**config.mk**
```make
export PLATFORM = ihp-sg13g2
export DESIGN_NAME = multicycle_control_unit
export DESIGN_NICKNAME = d
export VERILOG_FILES = /design/src/rtl/riscv_ctrl_pkg.sv /design/src/rtl/ctrl_field_decoder.sv /design/src/rtl/multicycle_control_unit.sv
export SDC_FILE = /design/constraint.sdc
export NUM_CORES = 1
export LEC_CHECK = 0
export BUFFER_PORTS_ARGS = -buffer_cell sg13g2_buf_2
export CORE_MARGIN = 20
export CORE_UTILIZATION = 25
export CTS_CLUSTER_DIAMETER = 80
export DETAILED_ROUTE_END_ITERATION = 7
export HOLD_SLACK_MARGIN = 0.12
export PLACE_DENSITY_LB_ADDON = 0.3
export SLEW_MARGIN = 20
export SYNTH_ARGS = -nofsm -noshare
export SYNTH_HDL_FRONTEND = slang
export SYNTH_SLANG_ARGS = --single-unit
```
**constraint.sdc**
```tcl
create_clock -name clk -period 1.4 [get_ports clk]
set_clock_uncertainty 0.1 [all_clocks]
set_input_delay 0.07 -clock clk [delete_from_list [all_inputs] [get_ports clk]]
set_output_delay 0.07 -clock clk [all_outputs]
set_load 0.03 [all_outputs]
```
**src/rtl/riscv_ctrl_pkg.sv**
```systemverilog
// Shared encodings for the multicycle RV32I control unit: FSM states, ALU ops,
// immediate formats, instruction classes and the decoded control word.
package riscv_ctrl_pkg;

    typedef enum logic [2:0] {
        ST_FETCH     = 3'd0,
        ST_DECODE    = 3'd1,
        ST_EXECUTE   = 3'd2,
        ST_MEMORY    = 3'd3,
        ST_MULWAIT   = 3'd4,
        ST_WRITEBACK = 3'd5,
        ST_TRAP      = 3'd6
    } state_e;

    typedef enum logic [3:0] {
        ALU_ADD    = 4'd0,
        ALU_SUB    = 4'd1,
        ALU_SLL    = 4'd2,
        ALU_SLT    = 4'd3,
        ALU_SLTU   = 4'd4,
        ALU_XOR    = 4'd5,
        ALU_SRL    = 4'd6,
        ALU_SRA    = 4'd7,
        ALU_OR     = 4'd8,
        ALU_AND    = 4'd9,
        ALU_PASS_B = 4'd10
    } alu_op_e;

    typedef enum logic [2:0] {
        IMM_I = 3'd0,
        IMM_S = 3'd1,
        IMM_B = 3'd2,
        IMM_U = 3'd3,
        IMM_J = 3'd4
    } imm_sel_e;

    typedef enum logic [2:0] {
        CLS_ALU     = 3'd0,
        CLS_LOAD    = 3'd1,
        CLS_STORE   = 3'd2,
        CLS_BRANCH  = 3'd3,
        CLS_JUMP    = 3'd4,
        CLS_MUL     = 3'd5,
        CLS_ILLEGAL = 3'd6
    } cls_e;

    localparam logic [1:0] A_RS1   = 2'd0;
    localparam logic [1:0] A_PC    = 2'd1;
    localparam logic [1:0] A_ZERO  = 2'd2;
    localparam logic       B_RS2   = 1'b0;
    localparam logic       B_IMM   = 1'b1;
    localparam logic [1:0] NPC_SEQ = 2'd0;
    localparam logic [1:0] NPC_BR  = 2'd1;
    localparam logic [1:0] NPC_JAL = 2'd2;
    localparam logic [1:0] NPC_JR  = 2'd3;

    localparam logic [6:0] OP_R      = 7'b0110011;
    localparam logic [6:0] OP_I_LW   = 7'b0000011;
    localparam logic [6:0] OP_I_ALU  = 7'b0010011;
    localparam logic [6:0] OP_I_JALR = 7'b1100111;
    localparam logic [6:0] OP_S      = 7'b0100011;
    localparam logic [6:0] OP_SB     = 7'b1100011;
    localparam logic [6:0] OP_AUIPC  = 7'b0010111;
    localparam logic [6:0] OP_LUI    = 7'b0110111;
    localparam logic [6:0] OP_UJ     = 7'b1101111;

    typedef struct packed {
        cls_e       cls;
        alu_op_e    alu_op;
        logic [1:0] a_sel;
        logic       b_sel;
        imm_sel_e   imm_sel;
        logic [1:0] npc_sel;
        logic       writes_rd;
    } ctrl_t;

    // Only the register form may turn func_3=000 into SUB; ADDI never becomes SUBI.
    function automatic alu_op_e arith_op(input logic [2:0] f3, input logic alt, input logic is_reg);
        alu_op_e op;
        case (f3)
            3'b000:  op = (alt && is_reg) ? ALU_SUB : ALU_ADD;
            3'b001:  op = ALU_SLL;
            3'b010:  op = ALU_SLT;
            3'b011:  op = ALU_SLTU;
            3'b100:  op = ALU_XOR;
            3'b101:  op = alt ? ALU_SRA : ALU_SRL;
            3'b110:  op = ALU_OR;
            default: op = ALU_AND;
        endcase
        return op;
    endfunction

endpackage

```
**src/rtl/ctrl_field_decoder.sv**
```systemverilog
// Combinational opcode/func decode into an instruction class and datapath control word.
// Optional RV32M_EN: R-type with func_7_bit_0=1 decodes as a multiply/divide, otherwise illegal.
module ctrl_field_decoder
    import riscv_ctrl_pkg::*;
(
    input  logic [6:0] opcode,
    input  logic [2:0] func_3,
    input  logic       func_7_bit_6,
    input  logic       func_7_bit_0,
    output ctrl_t      ctrl
);

    always_comb begin
        ctrl     = '0;
        ctrl.cls = CLS_ILLEGAL;
        case (opcode)
            OP_R: begin
                if (func_7_bit_0) begin
`ifdef RV32M_EN
                    ctrl.cls       = CLS_MUL;
                    ctrl.writes_rd = 1'b1;
`else
                    ctrl.cls       = CLS_ILLEGAL;
`endif
                end else begin
                    ctrl.cls       = CLS_ALU;
                    ctrl.alu_op    = arith_op(func_3, func_7_bit_6, 1'b1);
                    ctrl.writes_rd = 1'b1;
                end
            end
            OP_I_ALU: begin
                ctrl.cls       = CLS_ALU;
                ctrl.alu_op    = arith_op(func_3, func_7_bit_6, 1'b0);
                ctrl.b_sel     = B_IMM;
                ctrl.imm_sel   = IMM_I;
                ctrl.writes_rd = 1'b1;
            end
            OP_I_LW: begin
                ctrl.cls       = CLS_LOAD;
                ctrl.alu_op    = ALU_ADD;
                ctrl.b_sel     = B_IMM;
                ctrl.imm_sel   = IMM_I;
                ctrl.writes_rd = 1'b1;
            end
            OP_S: begin
                ctrl.cls     = CLS_STORE;
                ctrl.alu_op  = ALU_ADD;
                ctrl.b_sel   = B_IMM;
                ctrl.imm_sel = IMM_S;
            end
            OP_SB: begin
                // ALU compares rs1 against rs2; the target comes from the B immediate.
                ctrl.cls     = CLS_BRANCH;
                ctrl.alu_op  = ALU_SUB;
                ctrl.b_sel   = B_RS2;
                ctrl.imm_sel = IMM_B;
                ctrl.npc_sel = NPC_BR;
            end
            OP_I_JALR: begin
                ctrl.cls       = CLS_JUMP;
                ctrl.alu_op    = ALU_ADD;
                ctrl.b_sel     = B_IMM;
                ctrl.imm_sel   = IMM_I;
                ctrl.npc_sel   = NPC_JR;
                ctrl.writes_rd = 1'b1;
            end
            OP_UJ: begin
                ctrl.cls       = CLS_JUMP;
                ctrl.alu_op    = ALU_ADD;
                ctrl.a_sel     = A_PC;
                ctrl.b_sel     = B_IMM;
                ctrl.imm_sel   = IMM_J;
                ctrl.npc_sel   = NPC_JAL;
                ctrl.writes_rd = 1'b1;
            end
            OP_AUIPC: begin
                ctrl.cls       = CLS_ALU;
                ctrl.alu_op    = ALU_ADD;
                ctrl.a_sel     = A_PC;
                ctrl.b_sel     = B_IMM;
                ctrl.imm_sel   = IMM_U;
                ctrl.writes_rd = 1'b1;
            end
            OP_LUI: begin
                ctrl.cls       = CLS_ALU;
                ctrl.alu_op    = ALU_PASS_B;
                ctrl.a_sel     = A_ZERO;
                ctrl.b_sel     = B_IMM;
                ctrl.imm_sel   = IMM_U;
                ctrl.writes_rd = 1'b1;
            end
            default: ctrl.cls = CLS_ILLEGAL;
        endcase
    end

endmodule

```
**src/rtl/multicycle_control_unit.sv**
```systemverilog
// Multi-cycle RV32I sequencer: FETCH/DECODE/EXECUTE/MEMORY/WRITEBACK with imem/dmem handshakes,
// timeouts and sticky traps. Optional RV32M_EN adds the MULWAIT state and mul_start/mul_done.
module multicycle_control_unit
    import riscv_ctrl_pkg::*;
#(
    parameter int MEM_TIMEOUT = 16,
    parameter int ALU_OP_W    = 4,
    parameter int IMM_SEL_W   = 3
) (
    input  logic                 clk,
    input  logic                 rst,
    input  logic [6:0]           opcode,
    input  logic [2:0]           func_3,
    input  logic                 func_7_bit_6,
    input  logic                 func_7_bit_0,
    input  logic                 imem_ready,
    input  logic                 dmem_ready,
    input  logic                 mul_done,
    output logic                 imem_req,
    output logic                 ir_write,
    output logic                 pc_write,
    output logic                 write,
    output logic                 load,
    output logic                 store,
    output logic                 branch,
    output logic [1:0]           alu_operand_a_selector,
    output logic                 alu_operand_b_selector,
    output logic [IMM_SEL_W-1:0] immediate_selector,
    output logic [1:0]           next_pc_selector,
    output logic [ALU_OP_W-1:0]  alu_operations_selector,
    output logic                 mul_start,
    output logic                 illegal_instr,
    output logic                 mem_fault,
    output logic                 busy
);

    // Counter value seen in the last permitted wait cycle.
    localparam logic [7:0] WAIT_LIMIT = 8'(MEM_TIMEOUT - 1);

    state_e               state_reg, state_next;
    logic [7:0]           wait_cnt_reg;
    ctrl_t                dec_ctrl, ctrl_reg, cur_ctrl;
    logic                 limit_hit, timeout_fault, decode_illegal, sel_live;

    logic                 imem_req_reg, pc_write_reg, write_reg, load_reg, store_reg, branch_reg;
    logic [1:0]           a_sel_reg, npc_sel_reg;
    logic                 b_sel_reg;
    logic [IMM_SEL_W-1:0] imm_sel_reg;
    logic [ALU_OP_W-1:0]  alu_op_reg;
    logic                 illegal_reg, mem_fault_reg, busy_reg;

    ctrl_field_decoder u_decoder (
        .opcode       (opcode),
        .func_3       (func_3),
        .func_7_bit_6 (func_7_bit_6),
        .func_7_bit_0 (func_7_bit_0),
        .ctrl         (dec_ctrl)
    );

    // While in DECODE the latched word is not yet loaded, so look through to the decoder.
    assign cur_ctrl       = (state_reg == ST_DECODE) ? dec_ctrl : ctrl_reg;
    assign limit_hit      = (wait_cnt_reg >= WAIT_LIMIT);
    assign decode_illegal = (state_reg == ST_DECODE) && (dec_ctrl.cls == CLS_ILLEGAL);
    assign sel_live       = state_next inside {ST_EXECUTE, ST_MEMORY, ST_MULWAIT, ST_WRITEBACK};

    always_comb begin
        state_next    = state_reg;
        timeout_fault = 1'b0;
        case (state_reg)
            ST_FETCH: begin
                if (imem_ready) begin
                    state_next = ST_DECODE;
                end else if (limit_hit) begin
                    state_next    = ST_TRAP;
                    timeout_fault = 1'b1;
                end
            end
            ST_DECODE: state_next = decode_illegal ? ST_TRAP : ST_EXECUTE;
            ST_EXECUTE: begin
                case (ctrl_reg.cls)
                    CLS_LOAD, CLS_STORE: state_next = ST_MEMORY;
`ifdef RV32M_EN
                    CLS_MUL:             state_next = ST_MULWAIT;
`endif
                    default:             state_next = ST_WRITEBACK;
                endcase
            end
            ST_MEMORY: begin
                if (dmem_ready) begin
                    state_next = ST_WRITEBACK;
                end else if (limit_hit) begin
                    state_next    = ST_TRAP;
                    timeout_fault = 1'b1;
                end
            end
`ifdef RV32M_EN
            ST_MULWAIT: if (mul_done) state_next = ST_WRITEBACK;
`endif
            ST_WRITEBACK: state_next = ST_FETCH;
            default:      state_next = ST_TRAP;
        endcase
    end

    always_ff @(posedge clk) begin
        if (rst) begin
            state_reg     <= ST_FETCH;
            wait_cnt_reg  <= '0;
            ctrl_reg      <= '0;
            imem_req_reg  <= 1'b1;
            pc_write_reg  <= 1'b0;
            write_reg     <= 1'b0;
            load_reg      <= 1'b0;
            store_reg     <= 1'b0;
            branch_reg    <= 1'b0;
            a_sel_reg     <= '0;
            b_sel_reg     <= 1'b0;
            imm_sel_reg   <= '0;
            npc_sel_reg   <= '0;
            alu_op_reg    <= '0;
            illegal_reg   <= 1'b0;
            mem_fault_reg <= 1'b0;
            busy_reg      <= 1'b0;
        end else begin
            state_reg <= state_next;
            if (state_next != state_reg) begin
                wait_cnt_reg <= '0;
            end else if (wait_cnt_reg != 8'hFF) begin
                wait_cnt_reg <= wait_cnt_reg + 8'd1;
            end
            if (state_reg == ST_DECODE) begin
                ctrl_reg <= dec_ctrl;
            end
            // Outputs are registered against the state being entered so they line up with it.
            imem_req_reg <= (state_next == ST_FETCH);
            pc_write_reg <= (state_next == ST_WRITEBACK);
            write_reg    <= (state_next == ST_WRITEBACK) && cur_ctrl.writes_rd;
            load_reg     <= (state_next == ST_MEMORY) && (cur_ctrl.cls == CLS_LOAD);
            store_reg    <= (state_next == ST_MEMORY) && (cur_ctrl.cls == CLS_STORE);
            branch_reg   <= (state_next == ST_EXECUTE) && (cur_ctrl.cls == CLS_BRANCH);
            if (sel_live) begin
                a_sel_reg   <= cur_ctrl.a_sel;
                b_sel_reg   <= cur_ctrl.b_sel;
                imm_sel_reg <= IMM_SEL_W'(cur_ctrl.imm_sel);
                npc_sel_reg <= cur_ctrl.npc_sel;
                alu_op_reg  <= ALU_OP_W'(cur_ctrl.alu_op);
            end else begin
                a_sel_reg   <= '0;
                b_sel_reg   <= 1'b0;
                imm_sel_reg <= '0;
                npc_sel_reg <= '0;
                alu_op_reg  <= '0;
            end
            illegal_reg   <= illegal_reg | decode_illegal;
            mem_fault_reg <= mem_fault_reg | timeout_fault;
            busy_reg      <= (state_next != ST_FETCH);
        end
    end

`ifdef RV32M_EN
    logic mul_start_reg;

    always_ff @(posedge clk) begin
        if (rst) begin
            mul_start_reg <= 1'b0;
        end else begin
            mul_start_reg <= (state_reg == ST_EXECUTE) && (state_next == ST_MULWAIT);
        end
    end

    assign mul_start = mul_start_reg;
`else
    logic unused_mul_done;
    assign unused_mul_done = mul_done;
    assign mul_start       = 1'b0;
`endif

    // The IR must capture the word in the very cycle imem presents it.
    assign ir_write                = (state_reg == ST_FETCH) && imem_ready && !rst;
    assign imem_req                = imem_req_reg;
    assign pc_write                = pc_write_reg;
    assign write                   = write_reg;
    assign load                    = load_reg;
    assign store                   = store_reg;
    assign branch                  = branch_reg;
    assign alu_operand_a_selector  = a_sel_reg;
    assign alu_operand_b_selector  = b_sel_reg;
    assign immediate_selector      = imm_sel_reg;
    assign next_pc_selector        = npc_sel_reg;
    assign alu_operations_selector = alu_op_reg;
    assign illegal_instr           = illegal_reg;
    assign mem_fault               = mem_fault_reg;
    assign busy                    = busy_reg;

endmodule
```
==> metrics.csv, run 1 <==
stage,metric,value,unit
synth,synth_cells,261,
setup_path,worst-r2r-cell-count,7,
timing,hold_viol,0,
cts,clock_sinks,48,
cells_and_area,syn_to_final_growth,31.2,%
timing,drv_fanout,0,
timing,relSlewSlack,90.2,%
timing,setup_violations,0,
cells_and_area,drive_above_1_share,21.9,%
synth,yosys-top-cells-area,"dfrbpq_1, nor4_2, a21oi_1, nand2_1, nor2_1",
placed_design,post-dp-hpwl,6.71,mm
drt,top_layer,Metal4,
flow_run,maxCapViolCount,0,
synth,yosys.area.top_type,dfrbpq_1,
setup_path,regToRegEndpoint,wait_cnt_reg[1],
drt,routed-wl-metal4,202,um
timing,worstMarginPinSlew,0.245,ns
power,p_per_area,580,nW/um^2
setup_path,crit_slowest_cell,a221oi_1,
setup_path,r2r_slack,0.04,ns
cells_and_area,finalNetCount,426,
setup_path,worstSetupPathType,reg2reg,
power,totalPowerFinal,3.37,mW
floorplanning,start_util,25.9,%
cts,clk_latency,0.24,ns
synth,ys_seq_area_share,53.1,%
setup_path,crit_path_start,wait_cnt_reg[7],
setup_path,worstSetupStartpointType,register,
status,outcome,"finished, final reports clean",
cts,cts_root_buf,buf_4,
setup_path,crit_end,wait_cnt_reg[1],
drt,finalWirelength,8.87,mm
setup_path,max_stage_delay,0.22,ns
drt,wire_per_inst,21.8,um
synth,avgSynthCellArea,17.0,um^2
drt,drc,0,
setup_path,required,1.40,ns
drt,wl_metal2,5.00,mm
cells_and_area,design_area,5810,um^2
synth,yosys.cell_types.count,30,
setup_path,worstReg2RegStart,wait_cnt_reg[7],
setup_path,end_kind,register,
cells_and_area,largest_reg_flops,16,
hold_path,min_from,dmem_ready,
drt,drt-pass1-iter-count,4,
setup_path,path_cells,nor4_2 > nand2_2 > and3_1 > a221oi_1 > nor2b_2 > buf_8 > nor4_2,
synth,ys_seq_elements,48,
cts,numCtsBuffers,9,
hold_path,hold_path.class,in2reg,
timing,fin_crit,1.36,ns
synth,syn_area,4430,um^2
timing,whs,0.130,ns
floorplanning,num_rows,34,
setup_path,cp.arrival,1.36,ns
cts,cts_buffer_depth,2,
cells_and_area,multi_input_area,1890,um^2
drt,dr_wl_metal3,3.67,mm
timing,fmax,736,MHz
cts,htreeDepth,3,
placed_design,io_buffers,37,
cells_and_area,seqCellArea,2360,um^2
drt,vias,2129,
placed_design,place_area,5320,um^2
floorplanning,boundaryPins,40,
drt,drt_iter0_drc,71,
floorplanning,die_w,173,um
timing,final_max_slew_viol_count,0,
placed_design,gp_congestion,0.481,
floorplanning,die_area,30000,um^2
global_routing,antenna_found_initial,0,
global_routing,gr-usage-all-layers,4.01,%
setup_path,worst-path-max-fanout,8,
cells_and_area,n_antenna_cell,0,
synth,synth.top_cell.area_share,53.1,%
cells_and_area,fillers,1123,
timing,rsz0062_at_grt,true,
floorplanning,core_area,17100,um^2
timing,finalCritPeriodShare,97.1,%
synth,yosys_warnings,1,
cts,cts_tree,done,
drt,drtAntennaViolNets,0,
global_routing,grt_pass1_vias,2173,
cts,clkTransAtPathRegs,0.05,ns
floorplanning,taps,0,
global_routing,grt.overflow.total,0,
drt,vias_per_cell,5.23,
power,ir_drop,6.65,mV
floorplanning,die_height,173,um
global_routing,grt_first_pass_wirelength,13.6,mm
global_routing,grt_max_degree,9,
power,p_leak,728,nW
setup_path,cp_common_cell,nor4_2,
## worst min path at each step
stage,to,slack [ns],cells after the start
global route,mem_fault,0.14,6
finish,mem_fault,0.13,6
CTS,mem_fault,0.12,6
floorplan,ctrl_reg[5],0.1,2
global placement,mem_fault,0.18,2
detailed placement,mem_fault,0.18,2
## report_power, final
group	switching (mW)	internal, mW
clock network	0.312	0.237
logic	0.462	0.330
registers	0.0402	1.99
total	0.814	2.56
## per-stage QoR
stage                       TNS, ns  utilization (%)  setup WS (ns)  std cells
after floorplan                   0                -          0.124        308
after global placement     -0.00502             31.1       -0.00439        375
after detailed placement          0             31.1         0.0111        375
after CTS                 -0.000272             33.3      -0.000272        399
after global routing         -0.705             34.0        -0.0579        407
final                             0             34.0         0.0407        407
## cells in the mapped netlist, drive strengths merged
cell / count
nor2: 21
nor4: 11
and4: 1
o21ai: 10
or4: 2
and2: 11
a22oi: 4
a21o: 3
and3: 3
nand4: 5
tiehi: 1
nor2b: 18
nand2: 24
nand2b: 11
nand3: 12
a21oi: 20
buf: 15
a221oi: 6
inv: 12
dfrbpq: 48
tielo: 1
nand3b: 1
nor3: 14
xor2: 2
or2: 2
xnor2: 3
## critical path, delay by kind of cell (launching register included)
kind	cells	cell delay [ns]
AO/OA/AOI/OAI	1	0.22
flip-flops	1	0.19
buffers and inverters	1	0.11
AND/OR/NAND/NOR	5	0.61
## layout make-up
| class | count | share of cell area, % |
|---|---|---|
| timing repair buffer | 105 | 17.4 |
| clock buffer | 9 | 2.25 |
| sequential | 48 | 40.6 |
| multi-input combinational | 184 | 32.5 |
| tie | 49 | 6.12 |
| inverter | 12 | 1.12 |
## routing by layer
layer / up-vias / track usage, %
Metal2: 924 / 10.6
Metal1: 1176 / -
Metal4: 0 / 0.0898
Metal3: 29 / 5.91
Metal5: - / 0
## placed cells by master, fill, tap and decap left out, types with 5 or more instances in the layout
| master | count |
|---|---|
| tiehi | 48 |
| buf_2 | 45 |
| dfrbpq_1 | 42 |
| buf_1 | 42 |
| nand2_1 | 23 |
| nor2_1 | 18 |
| a21oi_1 | 18 |
| dlygate4sd3_1 | 15 |
| nor3_1 | 14 |
| inv_1 | 12 |
| nand3_1 | 12 |
| nand2b_1 | 11 |
| and2_1 | 11 |
| nor2b_2 | 11 |
| buf_4 | 11 |
| o21ai_1 | 10 |
| nor4_2 | 9 |
| nor2b_1 | 7 |
| a221oi_1 | 6 |
| dfrbpq_2 | 6 |
| nand4_1 | 5 |
## cells by family (layout without fill, tap and decap cells)
group                  count (synthesis)  in the layout  share of synthesized area (%)
AND/OR/NAND/NOR                      136            136                           30.5
AO/OA/AOI/OAI                         43             43                           9.94
other                                  2             49                          0.327
buffers and inverters                 27            126                           4.58
flip-flops                            48             48                           53.1
XOR/XNOR                               5              5                           1.64
## timing repair
item,CTS,global route
setup endpoints to repair,7,24
hold endpoints to repair,25,0
hold buffers,15,0
gates cloned,0,0
setup buffers,0,8
gates resized for setup,2,17
pin swaps,0,17
No activity file was read; power rests on OpenSTA's default activity.
==> inputs of run 2 (changes only) <==
- ABC_AREA: unset -> 1
- clock period: 1.4 -> 1.5 ns (I/O delays scaled with it)
==> run 2 against run 1 <==
Combinational power rose by 25%. Critical path depth rose by 6. Power increased by 4.0%. Sequential power about the same. Final cell count up 5.9%. Sequential share of layout area up 1.1 points. Non-clock buffer count shrank 35. Core utilization is 2.4 points lower. Setup slack improved by 0.077 ns. Critical endpoint is now wait_cnt_reg[5]. Highest routed layer unchanged.
==> metrics.csv, run 2 <==
stage,metric,value,unit
cells_and_area,final_common_cell,nand2_1,
power,totalPowerFinal,3.51,mW
placed_design,post-dp-hpwl,6.62,mm
status,outcome,"finished, final reports clean",
synth,synth.top_cell.area_share,51.6,%
synth,synth_cells,313,
setup_path,worst-path-max-fanout,8,
cts,cts_root_buf,buf_4,
synth,yosys.cell_types.count,31,
cts,clkTransAtPathRegs,0.05,ns
global_routing,grt.overflow.total,0,
drt,drtAntennaViolNets,0,
power,ir_drop,11.6,mV
timing,hold_viol,0,
floorplanning,core_area,17800,um^2
drt,wire_per_inst,19.2,um
floorplanning,die_height,175,um
timing,fin_crit,1.38,ns
floorplanning,num_rows,35,
setup_path,end_kind,register,
power,power_switching,964,uW
synth,yosys-top-cells-area,"dfrbpq_1, nand2_1, nor2_1, inv_1, a21oi_1",
setup_path,crit_slowest_cell,dlygate4sd3_1,
setup_path,worstSetupPathType,in2reg,
cts,clock_sinks,48,
floorplanning,die_area,30600,um^2
cells_and_area,largest_reg_flops,16,
drt,drt-pass1-iter-count,4,
cts,cts_buffer_depth,2,
synth,post-synth-top-count-cell,nand2_1,
timing,worstMarginPinSlew,0.228,ns
floorplanning,start_util,25.6,%
setup_path,worstSetupStartpointType,primary input,
setup_path,path_cells,dlygate4sd3_1 > buf_2 > inv_2 > nand3_1 > nor2_2 > nand2_2 > inv_1 > nor2_2 > nand3_1 > nand2_1 > nand2_1 > nand2_2 > nor2b_1,
global_routing,grt_first_pass_wirelength,13.2,mm
placed_design,placed_cells,405,
cells_and_area,final_cell_mix,"nand2_1, tiehi, dfrbpq_1",
synth,avgSynthCellArea,14.6,um^2
setup_path,max_stage_delay,0.36,ns
global_routing,grt_max_degree,9,
global_routing,gr-usage-all-layers,3.88,%
cts,htreeDepth,3,
synth,syn_area,4560,um^2
setup_path,required,1.51,ns
drt,routed-wl-metal4,156,um
global_routing,antenna_found_initial,0,
setup_path,cp.arrival,1.39,ns
drt,finalWirelength,8.27,mm
synth,yosys.area.top_type,dfrbpq_1,
placed_design,io_buffers,37,
power,p_int,2.55,mW
placed_design,gp_congestion,0.474,
floorplanning,taps,0,
timing,setup_violations,0,
cts,numCtsBuffers,9,
cells_and_area,syn_to_final_growth,23.6,%
power,clkPwrFrac,14.1,%
setup_path,critPathBufInv,4,
power,swShare,27.5,%
synth,yosys_warnings,1,
cts,cts_tree,done,
power,p_per_area,623,nW/um^2
timing,finalCritPeriodShare,92.1,%
floorplanning,boundaryPins,40,
cells_and_area,n_antenna_cell,0,
cells_and_area,drive_above_1_share,19.7,%
cts,clk_latency,0.24,ns
drt,drt_iter0_drc,87,
timing,fmax,724,MHz
power,p_leak,780,nW
power,seqPwrFrac,57.7,%
power,combinationalPowerShare,28.2,%
synth,ys_seq_elements,48,
synth,ys_seq_area_share,51.6,%
cells_and_area,finalNonFillerCells,431,
setup_path,cp_top_family,simple AND/OR/NAND/NOR gates,
synth,synth_common_cells,"nand2_1, dfrbpq_1, nor2_1",
timing,drv_fanout,0,
synth,synth_flop_cell,dfrbpq_1,
timing,tns,0,ns
drt,wl_metal2,4.63,mm
cells_and_area,finalNetCount,450,
drt,drc,0,
hold_path,hold_path.class,in2reg,
timing,final_max_slew_viol_count,0,
timing,relSlewSlack,90.9,%
drt,vias,2146,
drt,dr_wl_metal3,3.49,mm
global_routing,grt_pass1_vias,2152,
drt,vias_per_cell,4.98,
flow_run,maxCapViolCount,0,
floorplanning,die_w,175,um
run 2: cell count changes after synthesis, moves of 4 or more:
cell / before / now
a221oi_1: 6 / 0
nand3_1: 12 / 18
nor3_1: 14 / 7
a21oi_2: 0 / 4
nor2_2: 2 / 8
nor2b_2: 9 / 1
nand2b_1: 11 / 4
nor2_1: 19 / 43
buf_1: 11 / 5
nand2_1: 24 / 57
and2_1: 11 / 1
inv_1: 12 / 39
nor4_2: 9 / 0
nand2_2: 0 / 11
run 2: tightest hold or removal path, cell delays in order:
cell     delay, ns
buf_2         0.06
nand2_2       0.05
nor2_2        0.04
nand2_1       0.05
nor3_1        0.06
a21oi_1       0.05
nor2_1        0.05
run 2: logic make-up (layout without fill, tap and decap cells):
group	after synthesis	count (layout)	synth area share [%]
flops	48	48	51.6
simple gates	169	169	31.3
other cells	2	49	0.318
xor+xnor	3	3	0.955
mux	1	1	0.398
compound gates	38	38	8.20
buf+inv	52	123	7.24
run 2: layout make-up:
class,instances,area [um^2]
flip-flops and latches,48,2350
inverters,44,256
repair buffers,70,671
tie cells,49,356
clock buffers,9,131
fillers,1215,12200
multi-input cells,211,1870
run 2: repair_timing:
| item | 4_1_cts | 5_1_grt |
|---|---|---|
| hold buffers | 9 | 0 |
| resized for setup | 0 | 4 |
| setup buffers | 0 | 8 |
| endpoints found under the setup margin | 0 | 20 |
| hold endpoints to repair | 27 | 0 |
run 2: per-stage QoR:
stage          hold slack [ns]  setup slack, ns  cell area, um^2  utilization [%]
2_1_floorplan            0.133            0.347             4900                -
3_3_place_gp             0.137           0.0921             5280             29.6
3_5_place_dp             0.138            0.107             5280             29.6
4_1_cts                  0.123           0.0635             5560             31.2
5_1_grt                  0.133        -0.000138             5630             31.6
6_report                 0.132            0.118             5630             31.6
run 2: final timing paths:
kind                   startpoint               to  slack [ns]  depth (start not counted)
setup / recovery        opcode[3]  wait_cnt_reg[5]        0.12                         13
hold / removal          opcode[0]      ctrl_reg[8]        0.13                          7
setup reg to reg  wait_cnt_reg[5]  wait_cnt_reg[5]        0.18                         11
hold reg to reg     illegal_instr    illegal_instr        0.20                          2
run 2: per-layer routing:
layer   global-route usage, %  part of all wire (%)
Metal3                   5.68                    42
Metal4                      0                   1.9
Metal5                      0                     0
Metal2                   10.4                    56
run 2: power groups by stage:
stage	registers (mW)	clock network [mW]	logic (mW)
floorplan	2.09	0	0.625
global placement	2.05	0	0.957
detailed placement	2.05	0	0.961
CTS	2.02	0.527	0.978
global route	2.03	0.573	1.12
finish	2.03	0.495	0.989
==> inputs of run 3 (changes only) <==
- clock period: 1.5 -> 1.2 ns (I/O delays scaled with it)
==> run 3 against run 2 <==
The run now ends with negative setup slack unresolved. Sequential power up 25%. Core utilization up 4.7 points. Design area up 15%. Final cell count up 13%. Non-clock buffer count up 54. Sequential cell count unchanged. Count of clock-buffer cells in the layout unchanged. Setup slack worse by 0.21 ns. Global-route usage up 0.39 points. Critical path depth down 3. Critical endpoint is now store. Largest power group unchanged. Highest routed layer unchanged.
==> metrics.csv, run 3 (synthesized netlist as in run 2, its figures left out) <==
stage,metric,value,unit
timing,setup_ws,-0.0877,ns
drt,vias,2394,
drt,drt_iter0_drc,79,
cells_and_area,final_common_cell,buf_1,
cells_and_area,design_area,6470,um^2
power,totalPowerFinal,5.18,mW
setup_path,required,1.21,ns
cts,htreeDepth,3,
setup_path,worst-path-max-fanout,5,
power,p_per_area,800,nW/um^2
timing,fin_crit,1.29,ns
global_routing,grt_pass1_vias,2487,
drt,vias_per_cell,4.94,
setup_path,worstSetupPathType,reg2reg,
setup_path,cp_common_cell,nor2_2,
floorplanning,num_rows,35,
drt,drc,0,
setup_path,critPathBufInv,3,
timing,finalCritPeriodShare,107,%
power,seqPwrFrac,49.0,%
timing,final_max_slew_viol_count,0,
placed_design,placed_cells,455,
setup_path,max_stage_delay,0.20,ns
setup_path,worstSetupStartpointType,register,
cells_and_area,largest_reg_flops,16,
floorplanning,die_area,30600,um^2
timing,setup_violations,26,
timing,drv_fanout,0,
drt,drtAntennaViolNets,0,
placed_design,gp_congestion,0.468,
power,power_switching,1.49,mW
flow_run,maxCapViolCount,0,
placed_design,io_buffers,37,
status,outcome,"finished, violations left",
power,clkPwrFrac,12.0,%
timing,tns,-1.42,ns
power,p_leak,737,nW
status,violations,negative setup slack,
floorplanning,die_height,175,um
global_routing,antenna_found_initial,0,
floorplanning,taps,0,
timing,rsz0062_at_grt,true,
setup_path,path_cells,inv_4 > buf_8 > nand4_1 > nor2_2 > nand2b_1 > buf_2 > nand2_2 > nor2_2 > nand3_1 > nor2_1,
cells_and_area,n_antenna_cell,0,
cts,clk_latency,0.23,ns
cts,cts_root_buf,buf_4,
power,p_int,3.69,mW
global_routing,grt_max_degree,9,
global_routing,gr-usage-all-layers,4.27,%
placed_design,place_area,5670,um^2
setup_path,cp_top_family,simple AND/OR/NAND/NOR gates,
cts,clock_sinks,48,
floorplanning,die_w,175,um
cells_and_area,finalCoreUtilization,36.3,%
cells_and_area,syn_to_final_growth,42.0,%
drt,wire_per_inst,19.5,um
power,ir_drop,10.8,mV
cts,cts_buffer_depth,2,
cts,cts_tree,done,
cells_and_area,final_cell_mix,"buf_1, tiehi, buf_2",
global_routing,grt.overflow.total,0,
timing,worstMarginPinSlew,0.207,ns
placed_design,post-dp-hpwl,7.03,mm
drt,finalWirelength,9.46,mm
setup_path,cp.arrival,1.30,ns
power,combinationalPowerShare,39.0,%
setup_path,crit_slowest_cell,dfrbpq_2,
power,swShare,28.7,%
global_routing,grt_first_pass_wirelength,15.0,mm
timing,fmax,777,MHz
drt,drt-pass1-iter-count,4,
cts,clkTransAtPathRegs,0.04,ns
floorplanning,core_area,17800,um^2
floorplanning,boundaryPins,40,
setup_path,end_kind,register,
timing,hold_viol,0,
cells_and_area,drive_above_1_share,32.6,%
cts,numCtsBuffers,9,
cells_and_area,finalNonFillerCells,485,
cells_and_area,finalNetCount,504,
floorplanning,start_util,25.6,%
timing,relSlewSlack,91.7,%
hold_path,hold_path.class,in2reg,
## run 3: cell types whose count changed in the layout (fill, tap and decap cells not counted), moves of 14 or more
cell     previous run  this run
buf_1              19        54
nand2_1            57        40
nand2_2            11        28
nor2_1             42        28
nor2_2              9        23
## run 3: metal layers
layer	share of wire (%)	track usage, %	wire [um]
Metal2	55	11.3	5220
Metal3	40	6.14	3770
Metal4	4.9	0.325	463
Metal5	0	0	0
## run 3: power groups by stage
| stage | Combinational [mW] | Clock (mW) | Sequential, mW |
|---|---|---|---|
| detailed placement | 1.37 | 0 | 2.56 |
| CTS | 1.74 | 0.659 | 2.53 |
| floorplan | 0.781 | 0 | 2.62 |
| global placement | 1.37 | 0 | 2.55 |
| finish | 2.02 | 0.621 | 2.54 |
| global route | 2.20 | 0.709 | 2.55 |
## run 3: worst paths after layout
kind	endpoint	cells past startpoint	start	slack, ns
max reg2reg	store	10	state_reg[2]	-0.09
min reg2reg	mem_fault	2	mem_fault	0.20
max	store	10	state_reg[2]	-0.09
min	alu_operations_selector[0]	6	func_7_bit_6	0.14
## run 3: worst register-to-register path, delay by kind of cell, from the launching register on
family | cells | stage delay (ns)
flops | 1 | 0.20
buf+inv | 3 | 0.20
simple gates | 7 | 0.66
## run 3: repair_timing
item / 4_1_cts / 5_1_grt
pin swaps: 15 / 16
setup buffers: 10 / 4
resized for setup: 36 / 43
endpoints found under the hold margin: 26 / 0
cloned: 0 / 0
endpoints found under the setup margin: 39 / 40
hold buffers: 9 / 0
## run 3: area by class of cell
cell class,count,area (um^2)
Clock buffer,9,131
Multi-Input combinational cell,211,2080
Sequential cell,48,2360
Timing Repair Buffer,124,1280
Tie cell,49,356
Inverter,44,269
Fill cell,1190,11400
## run 3: stage by stage
stage | setup slack [ns] | hold WS, ns
2_1_floorplan | 0.0472 | 0.118
3_3_place_gp | -0.147 | 0.121
3_5_place_dp | -0.168 | 0.118
4_1_cts | -0.0627 | 0.130
5_1_grt | -0.184 | 0.148
6_report | -0.0877 | 0.141
